**src/rtl/mem_req_arbiter_pkg.sv**
```systemverilog
// Shared types and helpers for the memory request arbiter: FSM encoding,
// bus size codes, the one-hot grant and the alignment rule.
package mem_req_arbiter_pkg;

    typedef enum logic [1:0] {
        ARB_IDLE = 2'd0,
        ARB_REQ  = 2'd1,
        ARB_WAIT = 2'd2
    } arb_state_e;

    localparam logic [1:0] SIZE_B = 2'd0;
    localparam logic [1:0] SIZE_H = 2'd1;
    localparam logic [1:0] SIZE_W = 2'd2;

    // One-hot grant; at most one field is set.
    typedef struct packed {
        logic data;
        logic inst;
    } grant_t;

    // The illegal size code 3 behaves as a word access.
    function automatic logic [1:0] norm_size(input logic [1:0] size);
        return (size == 2'd3) ? SIZE_W : size;
    endfunction

    function automatic logic is_misaligned(input logic [1:0] addr_lo, input logic [1:0] size);
        logic mis;
        mis = 1'b0;
        case (norm_size(size))
            SIZE_H:  mis = addr_lo[0];
            SIZE_W:  mis = (addr_lo != 2'b00);
            default: mis = 1'b0;
        endcase
        return mis;
    endfunction

endpackage

```
**src/rtl/mem_req_arbiter_grant.sv**
```systemverilog
// Data-priority grant with a bounded-starvation guard for instruction fetch.
// The starve counter tracks consecutive data grants taken while fetch waits.
module mem_req_arbiter_grant
    import mem_req_arbiter_pkg::*;
#(
    parameter int STARVE_LIMIT = 4
) (
    input  logic   clk,
    input  logic   reset,
    input  logic   inst_valid_i,
    input  logic   data_valid_i,
    input  logic   accept_i,
    output grant_t grant_o
);

    localparam int               CNT_W   = $clog2(STARVE_LIMIT + 1);
    localparam logic [CNT_W-1:0] CNT_MAX = CNT_W'(STARVE_LIMIT);

    logic [CNT_W-1:0] starve_cnt_q;
    logic [CNT_W-1:0] starve_cnt_d;
    logic             starved;

    assign starved = inst_valid_i && (starve_cnt_q == CNT_MAX);

    // Data wins unless fetch is pending and has already been passed over STARVE_LIMIT times.
    always_comb begin
        // NOTE: assign a default before any branch so no path leaves the output unassigned (latch).
        grant_o = '0;
        if (data_valid_i && !starved) begin
            grant_o.data = 1'b1;
        end else if (inst_valid_i) begin
            grant_o.inst = 1'b1;
        end
    end

    // Count data grants taken over a waiting fetch; any other grant restarts the count.
    always_comb begin
        starve_cnt_d = starve_cnt_q;
        if (accept_i) begin
            if (grant_o.data && inst_valid_i) begin
                if (starve_cnt_q != CNT_MAX) begin
                    starve_cnt_d = starve_cnt_q + CNT_W'(1);
                end
            end else begin
                starve_cnt_d = '0;
            end
        end
    end

    // Starve counter register.
    always_ff @(posedge clk or posedge reset) begin
        // NOTE: state updates use non-blocking assignments so every flop samples pre-edge values.
        if (reset) begin
            starve_cnt_q <= '0;
        end else begin
            starve_cnt_q <= starve_cnt_d;
        end
    end

endmodule

```
**src/rtl/mem_req_arbiter.sv**
```systemverilog
// Sequences instruction fetch and data access onto one SRAM-like bus with a
// single shared translation lookup per accepted request and one transaction
// outstanding. Misaligned data accesses are answered locally with data_ale.
module mem_req_arbiter
    import mem_req_arbiter_pkg::*;
#(
    parameter int STARVE_LIMIT = 4
) (
    input  logic        clk,
    input  logic        reset,
    input  logic        inst_req_valid,
    output logic        inst_req_ready,
    input  logic [31:0] inst_vaddr,
    output logic        inst_resp_valid,
    output logic [31:0] inst_rdata,
    input  logic        data_req_valid,
    output logic        data_req_ready,
    input  logic [31:0] data_vaddr,
    input  logic        data_wr,
    input  logic [1:0]  data_size,
    input  logic [31:0] data_wdata,
    input  logic [3:0]  data_wstrb,
    output logic        data_resp_valid,
    output logic [31:0] data_rdata,
    output logic        data_ale,
    output logic [31:0] trans_vaddr,
    output logic        trans_valid,
    output logic        trans_is_data,
    input  logic [31:0] trans_paddr,
    input  logic        trans_uncached,
    output logic        bus_req,
    output logic        bus_wr,
    output logic [1:0]  bus_size,
    output logic [31:0] bus_addr,
    output logic [31:0] bus_wdata,
    output logic [3:0]  bus_wstrb,
    output logic        bus_uncached,
    input  logic        bus_addr_ok,
    input  logic        bus_data_ok,
    input  logic [31:0] bus_rdata
);

    arb_state_e  state_q;
    arb_state_e  state_d;
    grant_t      grant;
    logic        idle;
    logic        accept;
    logic        accept_data;
    logic        accept_store;
    logic        accept_misaligned;

    logic        owner_data_q;
    logic        bus_wr_q;
    logic [1:0]  bus_size_q;
    logic [31:0] bus_addr_q;
    logic [31:0] bus_wdata_q;
    logic [3:0]  bus_wstrb_q;
    logic        bus_uncached_q;
    logic        inst_resp_q;
    logic        data_resp_q;
    logic        data_ale_q;
    logic [31:0] inst_rdata_q;
    logic [31:0] data_rdata_q;

    mem_req_arbiter_grant #(
        .STARVE_LIMIT (STARVE_LIMIT)
    ) u_grant (
        .clk          (clk),
        .reset        (reset),
        .inst_valid_i (inst_req_valid),
        .data_valid_i (data_req_valid),
        .accept_i     (accept),
        .grant_o      (grant)
    );

    // Ready is gated by reset as well, so both readies drop the moment reset asserts.
    assign idle              = (state_q == ARB_IDLE) && !reset;
    assign inst_req_ready    = idle && grant.inst;
    assign data_req_ready    = idle && grant.data;
    assign accept_data       = data_req_valid && data_req_ready;
    assign accept            = accept_data || (inst_req_valid && inst_req_ready);
    assign accept_store      = accept_data && data_wr;
    assign accept_misaligned = accept_data && is_misaligned(data_vaddr[1:0], data_size);

    assign trans_valid   = accept;
    assign trans_is_data = grant.data;
    assign trans_vaddr   = grant.data ? data_vaddr : inst_vaddr;

    // FSM state register.
    always_ff @(posedge clk or posedge reset) begin
        if (reset) begin
            state_q <= ARB_IDLE;
        end else begin
            state_q <= state_d;
        end
    end

    // FSM next state: a misaligned access never leaves IDLE; data_ok only counts in WAIT.
    always_comb begin
        state_d = state_q;
        case (state_q)
            ARB_IDLE: if (accept && !accept_misaligned) state_d = ARB_REQ;
            ARB_REQ:  if (bus_addr_ok) state_d = ARB_WAIT;
            ARB_WAIT: if (bus_data_ok) state_d = ARB_IDLE;
            default:  state_d = ARB_IDLE;
        endcase
    end

    // FSM outputs: the bus request is held for the whole REQ state.
    always_comb begin
        bus_req = 1'b0;
        if (state_q == ARB_REQ) begin
            bus_req = 1'b1;
        end
    end

    // Capture the translated request on accept; fields stay put until the next accept.
    always_ff @(posedge clk or posedge reset) begin
        if (reset) begin
            owner_data_q   <= 1'b0;
            bus_wr_q       <= 1'b0;
            bus_size_q     <= SIZE_B;
            bus_addr_q     <= '0;
            bus_wdata_q    <= '0;
            bus_wstrb_q    <= '0;
            bus_uncached_q <= 1'b0;
        end else if (accept) begin
            owner_data_q   <= accept_data;
            bus_wr_q       <= accept_store;
            bus_size_q     <= accept_data ? norm_size(data_size) : SIZE_W;
            bus_addr_q     <= trans_paddr;
            bus_wdata_q    <= accept_store ? data_wdata : '0;
            bus_wstrb_q    <= accept_store ? data_wstrb : '0;
            bus_uncached_q <= trans_uncached;
        end
    end

    // Response pulses and read data for the owner of the completed transaction.
    always_ff @(posedge clk or posedge reset) begin
        if (reset) begin
            inst_resp_q  <= 1'b0;
            data_resp_q  <= 1'b0;
            data_ale_q   <= 1'b0;
            inst_rdata_q <= '0;
            data_rdata_q <= '0;
        end else begin
            inst_resp_q <= 1'b0;
            data_resp_q <= 1'b0;
            data_ale_q  <= 1'b0;
            if (accept_misaligned) begin
                data_resp_q  <= 1'b1;
                data_ale_q   <= 1'b1;
                data_rdata_q <= '0;
            end else if ((state_q == ARB_WAIT) && bus_data_ok) begin
                if (owner_data_q) begin
                    data_resp_q  <= 1'b1;
                    data_rdata_q <= bus_wr_q ? '0 : bus_rdata;
                end else begin
                    inst_resp_q  <= 1'b1;
                    inst_rdata_q <= bus_rdata;
                end
            end
        end
    end

    assign bus_wr          = bus_wr_q;
    assign bus_size        = bus_size_q;
    assign bus_addr        = bus_addr_q;
    assign bus_wdata       = bus_wdata_q;
    assign bus_wstrb       = bus_wstrb_q;
    assign bus_uncached    = bus_uncached_q;
    assign inst_resp_valid = inst_resp_q;
    assign inst_rdata      = inst_rdata_q;
    assign data_resp_valid = data_resp_q;
    assign data_rdata      = data_rdata_q;
    assign data_ale        = data_ale_q;

endmodule

```
**config.mk**
```make
export PLATFORM = asap7
export DESIGN_NAME = mem_req_arbiter
export DESIGN_NICKNAME = d
export VERILOG_FILES = /design/src/rtl/mem_req_arbiter_pkg.sv /design/src/rtl/mem_req_arbiter_grant.sv /design/src/rtl/mem_req_arbiter.sv
export SDC_FILE = /design/constraint.sdc
export NUM_CORES = 1
export LEC_CHECK = 0
export BUFFER_PORTS_ARGS = -buffer_cell BUFx2_ASAP7_75t_R
export CORE_MARGIN = 0.5
export CORE_UTILIZATION = 44
export CORNER = TC
export CTS_CLUSTER_DIAMETER = 10
export DETAILED_ROUTE_END_ITERATION = 6
export PLACE_DENSITY = 0.74
export SKIP_LAST_GASP = 1
export SLEW_MARGIN = 20
export SYNTH_ARGS = -nofsm -noshare
export SYNTH_HDL_FRONTEND = slang
export SYNTH_HIERARCHICAL = 1
export SYNTH_MINIMUM_KEEP_SIZE = 0
export SYNTH_SLANG_ARGS = --single-unit
export TNS_END_PERCENT = 10
```
**constraint.sdc**
```tcl
# times in ps, capacitances in fF
create_clock -name clk -period 634 [get_ports clk]
set_input_delay 31.7 -clock clk [delete_from_list [all_inputs] [get_ports clk]]
set_output_delay 31.7 -clock clk [all_outputs]
set_load 10 [all_outputs]
```
==> run metrics, run 1 <==
outcome=finished with violations; failing checks=negative hold slack; clk slew on worst S/H paths=17 ps; Core Area=221 um^2; CP most frequent cell=INVx1; TNS Setup=0 ps; grt ovf=0; synth-to-layout area growth=58.7%; Period Utilization, post-route=0.925; post-route insts no fill=1547; fin util=0.707; sequential-to-total area share from yosys stat=0.560; commonest non-fill, non-tap cell in the layout=BUFx2; final hold slack=-2.85 ps; fin nets=1598; DR vias=9789; # clock sinks=145; Std-Cell Rows=55; worst skew pair latency=84 ps; commonest non-fill, non-tap cells in the layout=BUFx2 (614), INVx1 (155), DFFASRHQNx1 (145), TIEHIx1 (145), AO32x1 (71); Die Ht=15.9 um; sequential share of power=0.279; Final Hold Fails=7; startpoint types=register; Post-Syn Instances=684; IO Pins=350; dominant synthesized flop cell=DFFASRHQNx1; post-synth top area share=0.560; RSZ-0062 raised after global routing=false; postcts setup bufs=0; total CTS buffers=17; drt first pass iters=4; sw frac=0.498; sw power=0.824 mW; delay of the slowest cell on the worst path=98 ps; Initial Utilization=0.445; ant diodes=0; routability cong.=0.606; top cells by area, synth=DFFASRHQNx1 (56%), AO32x1 (8.4%), INVx1 (7.0%), AO21x1 (6.1%), OA21x2 (3.5%); Worst Path Required=602 ps; DP Cell Count=1246; Crit Path Max Fanout=40; slew margin rel.=0.291; Max Cap Viol=0; Yosys top cell by area=DFFASRHQNx1; Synth Area per Inst=0.144 um^2; hold buffers post-CTS=229; cts repair resizes=0; Comb power frac=0.563; slack of the worst reg-to-reg path=129 ps; Tmin final=587 ps; kind of critical path=register to primary output; Root Buffer=BUFx4; Critical Path AT=555 ps; critical path's top delay family=buffers and inverters; CP endpoint kind=primary output; Slowest-stage cell, CP=OR4x2; Power per Cell Area=10600 mW/mm^2; CTS max path bufs=2; Yosys reg bits=145; post-route ant nets=0; Mapped Area=98.2 um^2; Setup violations, final=0; Residual DRC=0; WL per Instance=1.85 um; DP Wirelength=1.79 mm; post-route clock skew=5.38 ps; GRT Resource Usage Total=0.133; CTS H-tree depth=4; port bufs=349; largest net degree at the start of global routing=82; Die W=15.9 um; initial DRC count=230; worst path bufs/invs=5; CTS tree=done; fmax=1.70 GHz; P_int=0.832 mW; full die area=254 um^2; routed wire length=2.86 mm; Slew Viols, Final=0; post-synth cell types=29; Worst Max-Slew Pin Slew=227 ps; Synthesis Warnings=33; async set or reset register ratio after synthesis=1.00; DR vias/cell=6.33; layout cell share with drive strength beyond 1=0.534; vias in the first global route=8976; crit-path cells=INVx1 -> AND3x1 -> AOI21x1 -> INVx1 -> BUFx3 -> OR4x2 -> AND2x4 -> INVx3 -> BUFx2; Hold WC Path Type=primary input to async pin; largest vdd supply drop=0.00428 V; Clock Power Share=0.158; leakage power total=113 nW; # fillers=1009; global-route wire length before repair=4.30 mm
[registers in the layout (all words and copies together) (netlist names), 2 cells and up]
name	cells
bus_addr	32
bus_wdata	32
data_rdata	32
inst_rdata	32
bus_wstrb	4
u_grant/starve_cnt_q	3
bus_size	2
state_q	2
[power by group through the flow]
stage | Combinational [mW] | Sequential, mW | Clock (mW)
global route | 0.955 | 0.469 | 0.272
floorplan | 0.712 | 0.456 | 0
detailed placement | 0.882 | 0.468 | 0
global placement | 0.879 | 0.466 | 0
CTS | 0.921 | 0.463 | 0.262
finish | 0.932 | 0.463 | 0.261
[final cells by class]
type | instances | area [um^2] | share of cell area
multi-input cells | 333 | 32.2 | 0.207
flip-flops and latches | 145 | 55.0 | 0.353
well taps | 110 | 3.21 | 0.0206
repair buffers | 625 | 46.3 | 0.297
clock inverters | 13 | 2.06 | 0.0132
inverters | 157 | 6.94 | 0.0445
clock buffers | 19 | 3.78 | 0.0242
tie cells | 145 | 6.34 | 0.0407
[cell usage after synthesis (2+ instances only)]
cell	count
INVx1	156
DFFASRHQNx1	145
AO32x1	71
AO21x1	69
BUFx2	38
AND3x1	36
AND2x2	35
NOR2x1	34
OA21x2	34
OR2x2	33
AND4x1	6
BUFx3	5
NAND2x1	3
AO21x2	2
BUFx12f	2
TIEHIx1	2
[through the flow]
stage	hold slack (ps)	cell area [um^2]	power, mW	worst slack, ps
after global placement	46.5	130	1.35	132
after detailed placement	46.9	130	1.35	127
after global routing	0.0480	156	1.70	25.2
final	-2.85	156	1.66	47.4
after CTS	0.00822	152	1.65	43.9
after floorplan	17.2	104	1.17	199
[per-layer routing]
metal	track usage	vias up	wire, um
M1	-	3574	-
M2	0.298	5015	893
M3	0.264	1019	1380
M4	0.0605	181	475
M5	0.0342	0	113
M6	0	0	0
M7	0	-	0
[worst paths after layout]
kind,start,endpoint,depth (start not counted)
min in group clk,trans_paddr[21],bus_addr[21]$_DFFE_PP0P_,4
max in group asynchronous,reset,bus_wdata[17]$_DFFE_PP0P_,6
worst min register to register,bus_size[1]$_DFFE_PP0P_,bus_size[1]$_DFFE_PP0P_,1
worst max register to register,u_grant/starve_cnt_q[2]$_DFFE_PP0P_,u_grant/starve_cnt_q[2]$_DFFE_PP0P_,11
worst max-delay path,u_grant/starve_cnt_q[2]$_DFFE_PP0P_,trans_valid,9
worst min-delay path,reset,bus_addr[5]$_DFFE_PP0P_,3
[worst min-delay path: stages]
cell   delay (ps)
BUFx2          15
BUFx2          24
INVx4          49
[logic make-up (layout without fill, tap and decap cells)]
logic type	Yosys count	after routing	synth area share
other	2	145	0.000891
and+or+nand+nor	153	153	0.139
AOI/OAI and AO/OA	180	180	0.190
buffers and inverters	204	814	0.111
DFF	145	145	0.560
No activity file was read; power rests on OpenSTA's default activity.
==> run 2: changes to the inputs <==
--- a/config.mk
+++ b/config.mk
@@ -6,12 +6,14 @@
 export NUM_CORES = 1
 export LEC_CHECK = 0
 export BUFFER_PORTS_ARGS = -buffer_cell BUFx2_ASAP7_75t_R
+export CELL_PAD_IN_SITES_DETAIL_PLACEMENT = 1
+export CELL_PAD_IN_SITES_GLOBAL_PLACEMENT = 1
 export CORE_MARGIN = 0.5
-export CORE_UTILIZATION = 44
+export CORE_UTILIZATION = 33
 export CORNER = TC
 export CTS_CLUSTER_DIAMETER = 10
 export DETAILED_ROUTE_END_ITERATION = 6
-export PLACE_DENSITY = 0.74
+export PLACE_DENSITY = 0.78
 export SKIP_LAST_GASP = 1
 export SLEW_MARGIN = 20
 export SYNTH_ARGS = -nofsm -noshare
==> run 2 against run 1 <==
Net effect:
- total power grew 1.5%
- first-iteration DRC count increased by 9.1%
- largest power group unchanged
- via count up 3.3%
- critical path depth unchanged
- the flow now finishes without violations
==> run metrics, run 2 (synthesis gave the netlist of run 1 again) <==
outcome=finished clean; routed wire length=3.64 mm; IO Pins=350; TNS Setup=0 ps; Residual DRC=0; DP Cell Count=1264; Initial Utilization=0.336; Worst Max-Slew Pin Slew=235 ps; fin nets=1599; routability cong.=0.575; sw frac=0.500; global-route wire length before repair=5.34 mm; sw power=0.841 mW; wire length on M3=1.81 mm; full die area=333 um^2; CTS H-tree depth=4; Tmin final=564 ps; kind of critical path=register to primary output; pre-CTS WS=160 ps; Power per Cell Area=10800 mW/mm^2; startpoint types=register; drt first pass iters=4; WL per Instance=2.33 um; GRT Resource Usage Total=0.125; postcts setup bufs=0; post-route ant nets=0; port bufs=349; clk slew on worst S/H paths=17 ps; CTS max path bufs=2; register area=55.0 um^2; fmax=1.77 GHz; initial DRC count=251; Slew Viols, Final=0; Crit Path Max Fanout=40; largest vdd supply drop=0.00367 V; post-route insts no fill=1563; Root Buffer=BUFx4; leakage power total=113 nW; Clock Power Share=0.148; ant diodes=0; Max Cap Viol=0; Setup violations, final=0; Period Utilization, post-route=0.889; total CTS buffers=17; post-route clock skew=4.71 ps; DR vias=10100; post-layout instance area=156 um^2; Die Ht=18.2 um; Die W=18.2 um; Comb power frac=0.573; post-place instance area=131 um^2; cts repair resizes=0; Final Hold Fails=0; commonest non-fill, non-tap cell in the layout=BUFx2; # clock sinks=145; Hold WC Path Type=primary input to register; layout cell share with drive strength beyond 1=0.534; CP endpoint kind=primary output; CTS tree=done; DP Wirelength=2.01 mm; synth-to-layout area growth=58.5%; # fillers=2221; Worst Path Required=602 ps; DRT M2 WL=1.21 mm; vias in the first global route=9859; worst skew pair latency=84 ps; sequential share of power=0.279; slew margin rel.=0.266; M4 wire length=459 um; PnR worst setup slack=70.4 ps; Std-Cell Rows=63; Core Area=292 um^2; Power Total=1.68 mW; largest net degree at the start of global routing=89; RSZ-0062 raised after global routing=false; Critical Path AT=532 ps; Multi-input gate area=32.2 um^2; DR vias/cell=6.47; commonest non-fill, non-tap cells in the layout=BUFx2 (617), INVx1 (155), DFFASRHQNx1 (145), TIEHIx1 (145), AO32x1 (71); grt ovf=0; hold buffers post-CTS=245; P_int=0.839 mW
run 2: cell type report:
cell class,count,area share
clock buffer,21,0.0250
clock inverter,10,0.00619
inverter,157,0.0446
multi-input combinational,333,0.207
sequential,145,0.353
tap,126,0.0236
tie,145,0.0408
timing repair buffer,626,0.299
run 2: worst paths after layout:
kind	start	end	slack [ps]	cells past startpoint
worst max-delay path	u_grant/starve_cnt_q[2]$_DFFE_PP0P_	trans_valid	70	9
worst min-delay path	data_wdata[9]	bus_wdata[9]$_DFFE_PP0P_	4	4
worst max register to register	u_grant/starve_cnt_q[2]$_DFFE_PP0P_	data_rdata[16]$_DFFE_PP0P_	151	8
worst min register to register	bus_size[1]$_DFFE_PP0P_	bus_size[1]$_DFFE_PP0P_	61	1
max in group asynchronous	reset	bus_addr[28]$_DFFE_PP0P_	428	7
min in group asynchronous	reset	bus_addr[4]$_DFFE_PP0P_	17	5
run 2: worst max-delay path: stages, from the launching register on:
cell,delay (ps)
DFFASRHQNx1,74
INVx1,28
AND3x1,36
OA21x2,27
NAND2x1,10
OR3x1,30
BUFx3,39
AND2x4,55
INVx3,60
BUFx2,57
run 2: metal layers:
layer | vias up | track usage | share of wire
M7 | - | 0 | 0
M6 | 0 | 0 | 0
M5 | 0 | 0.0403 | 0.045
M4 | 197 | 0.0529 | 0.13
M3 | 955 | 0.250 | 0.50
M2 | 5386 | 0.273 | 0.33
M1 | 3575 | - | -
run 2: power by group through the flow:
| stage | Sequential, mW | Combinational [mW] | Clock, mW |
|---|---|---|---|
| after floorplan | 0.456 | 0.712 | 0 |
| after global placement | 0.467 | 0.882 | 0 |
| after detailed placement | 0.469 | 0.886 | 0 |
| after CTS | 0.464 | 0.940 | 0.252 |
| after global routing | 0.474 | 0.986 | 0.260 |
| final | 0.468 | 0.963 | 0.249 |
run 2: through the flow:
stage                util  hold WS [ps]
floorplan               -          17.2
global placement    0.446          44.5
detailed placement  0.447          44.9
CTS                 0.525        0.0530
global route        0.533        -0.576
finish              0.533          4.18
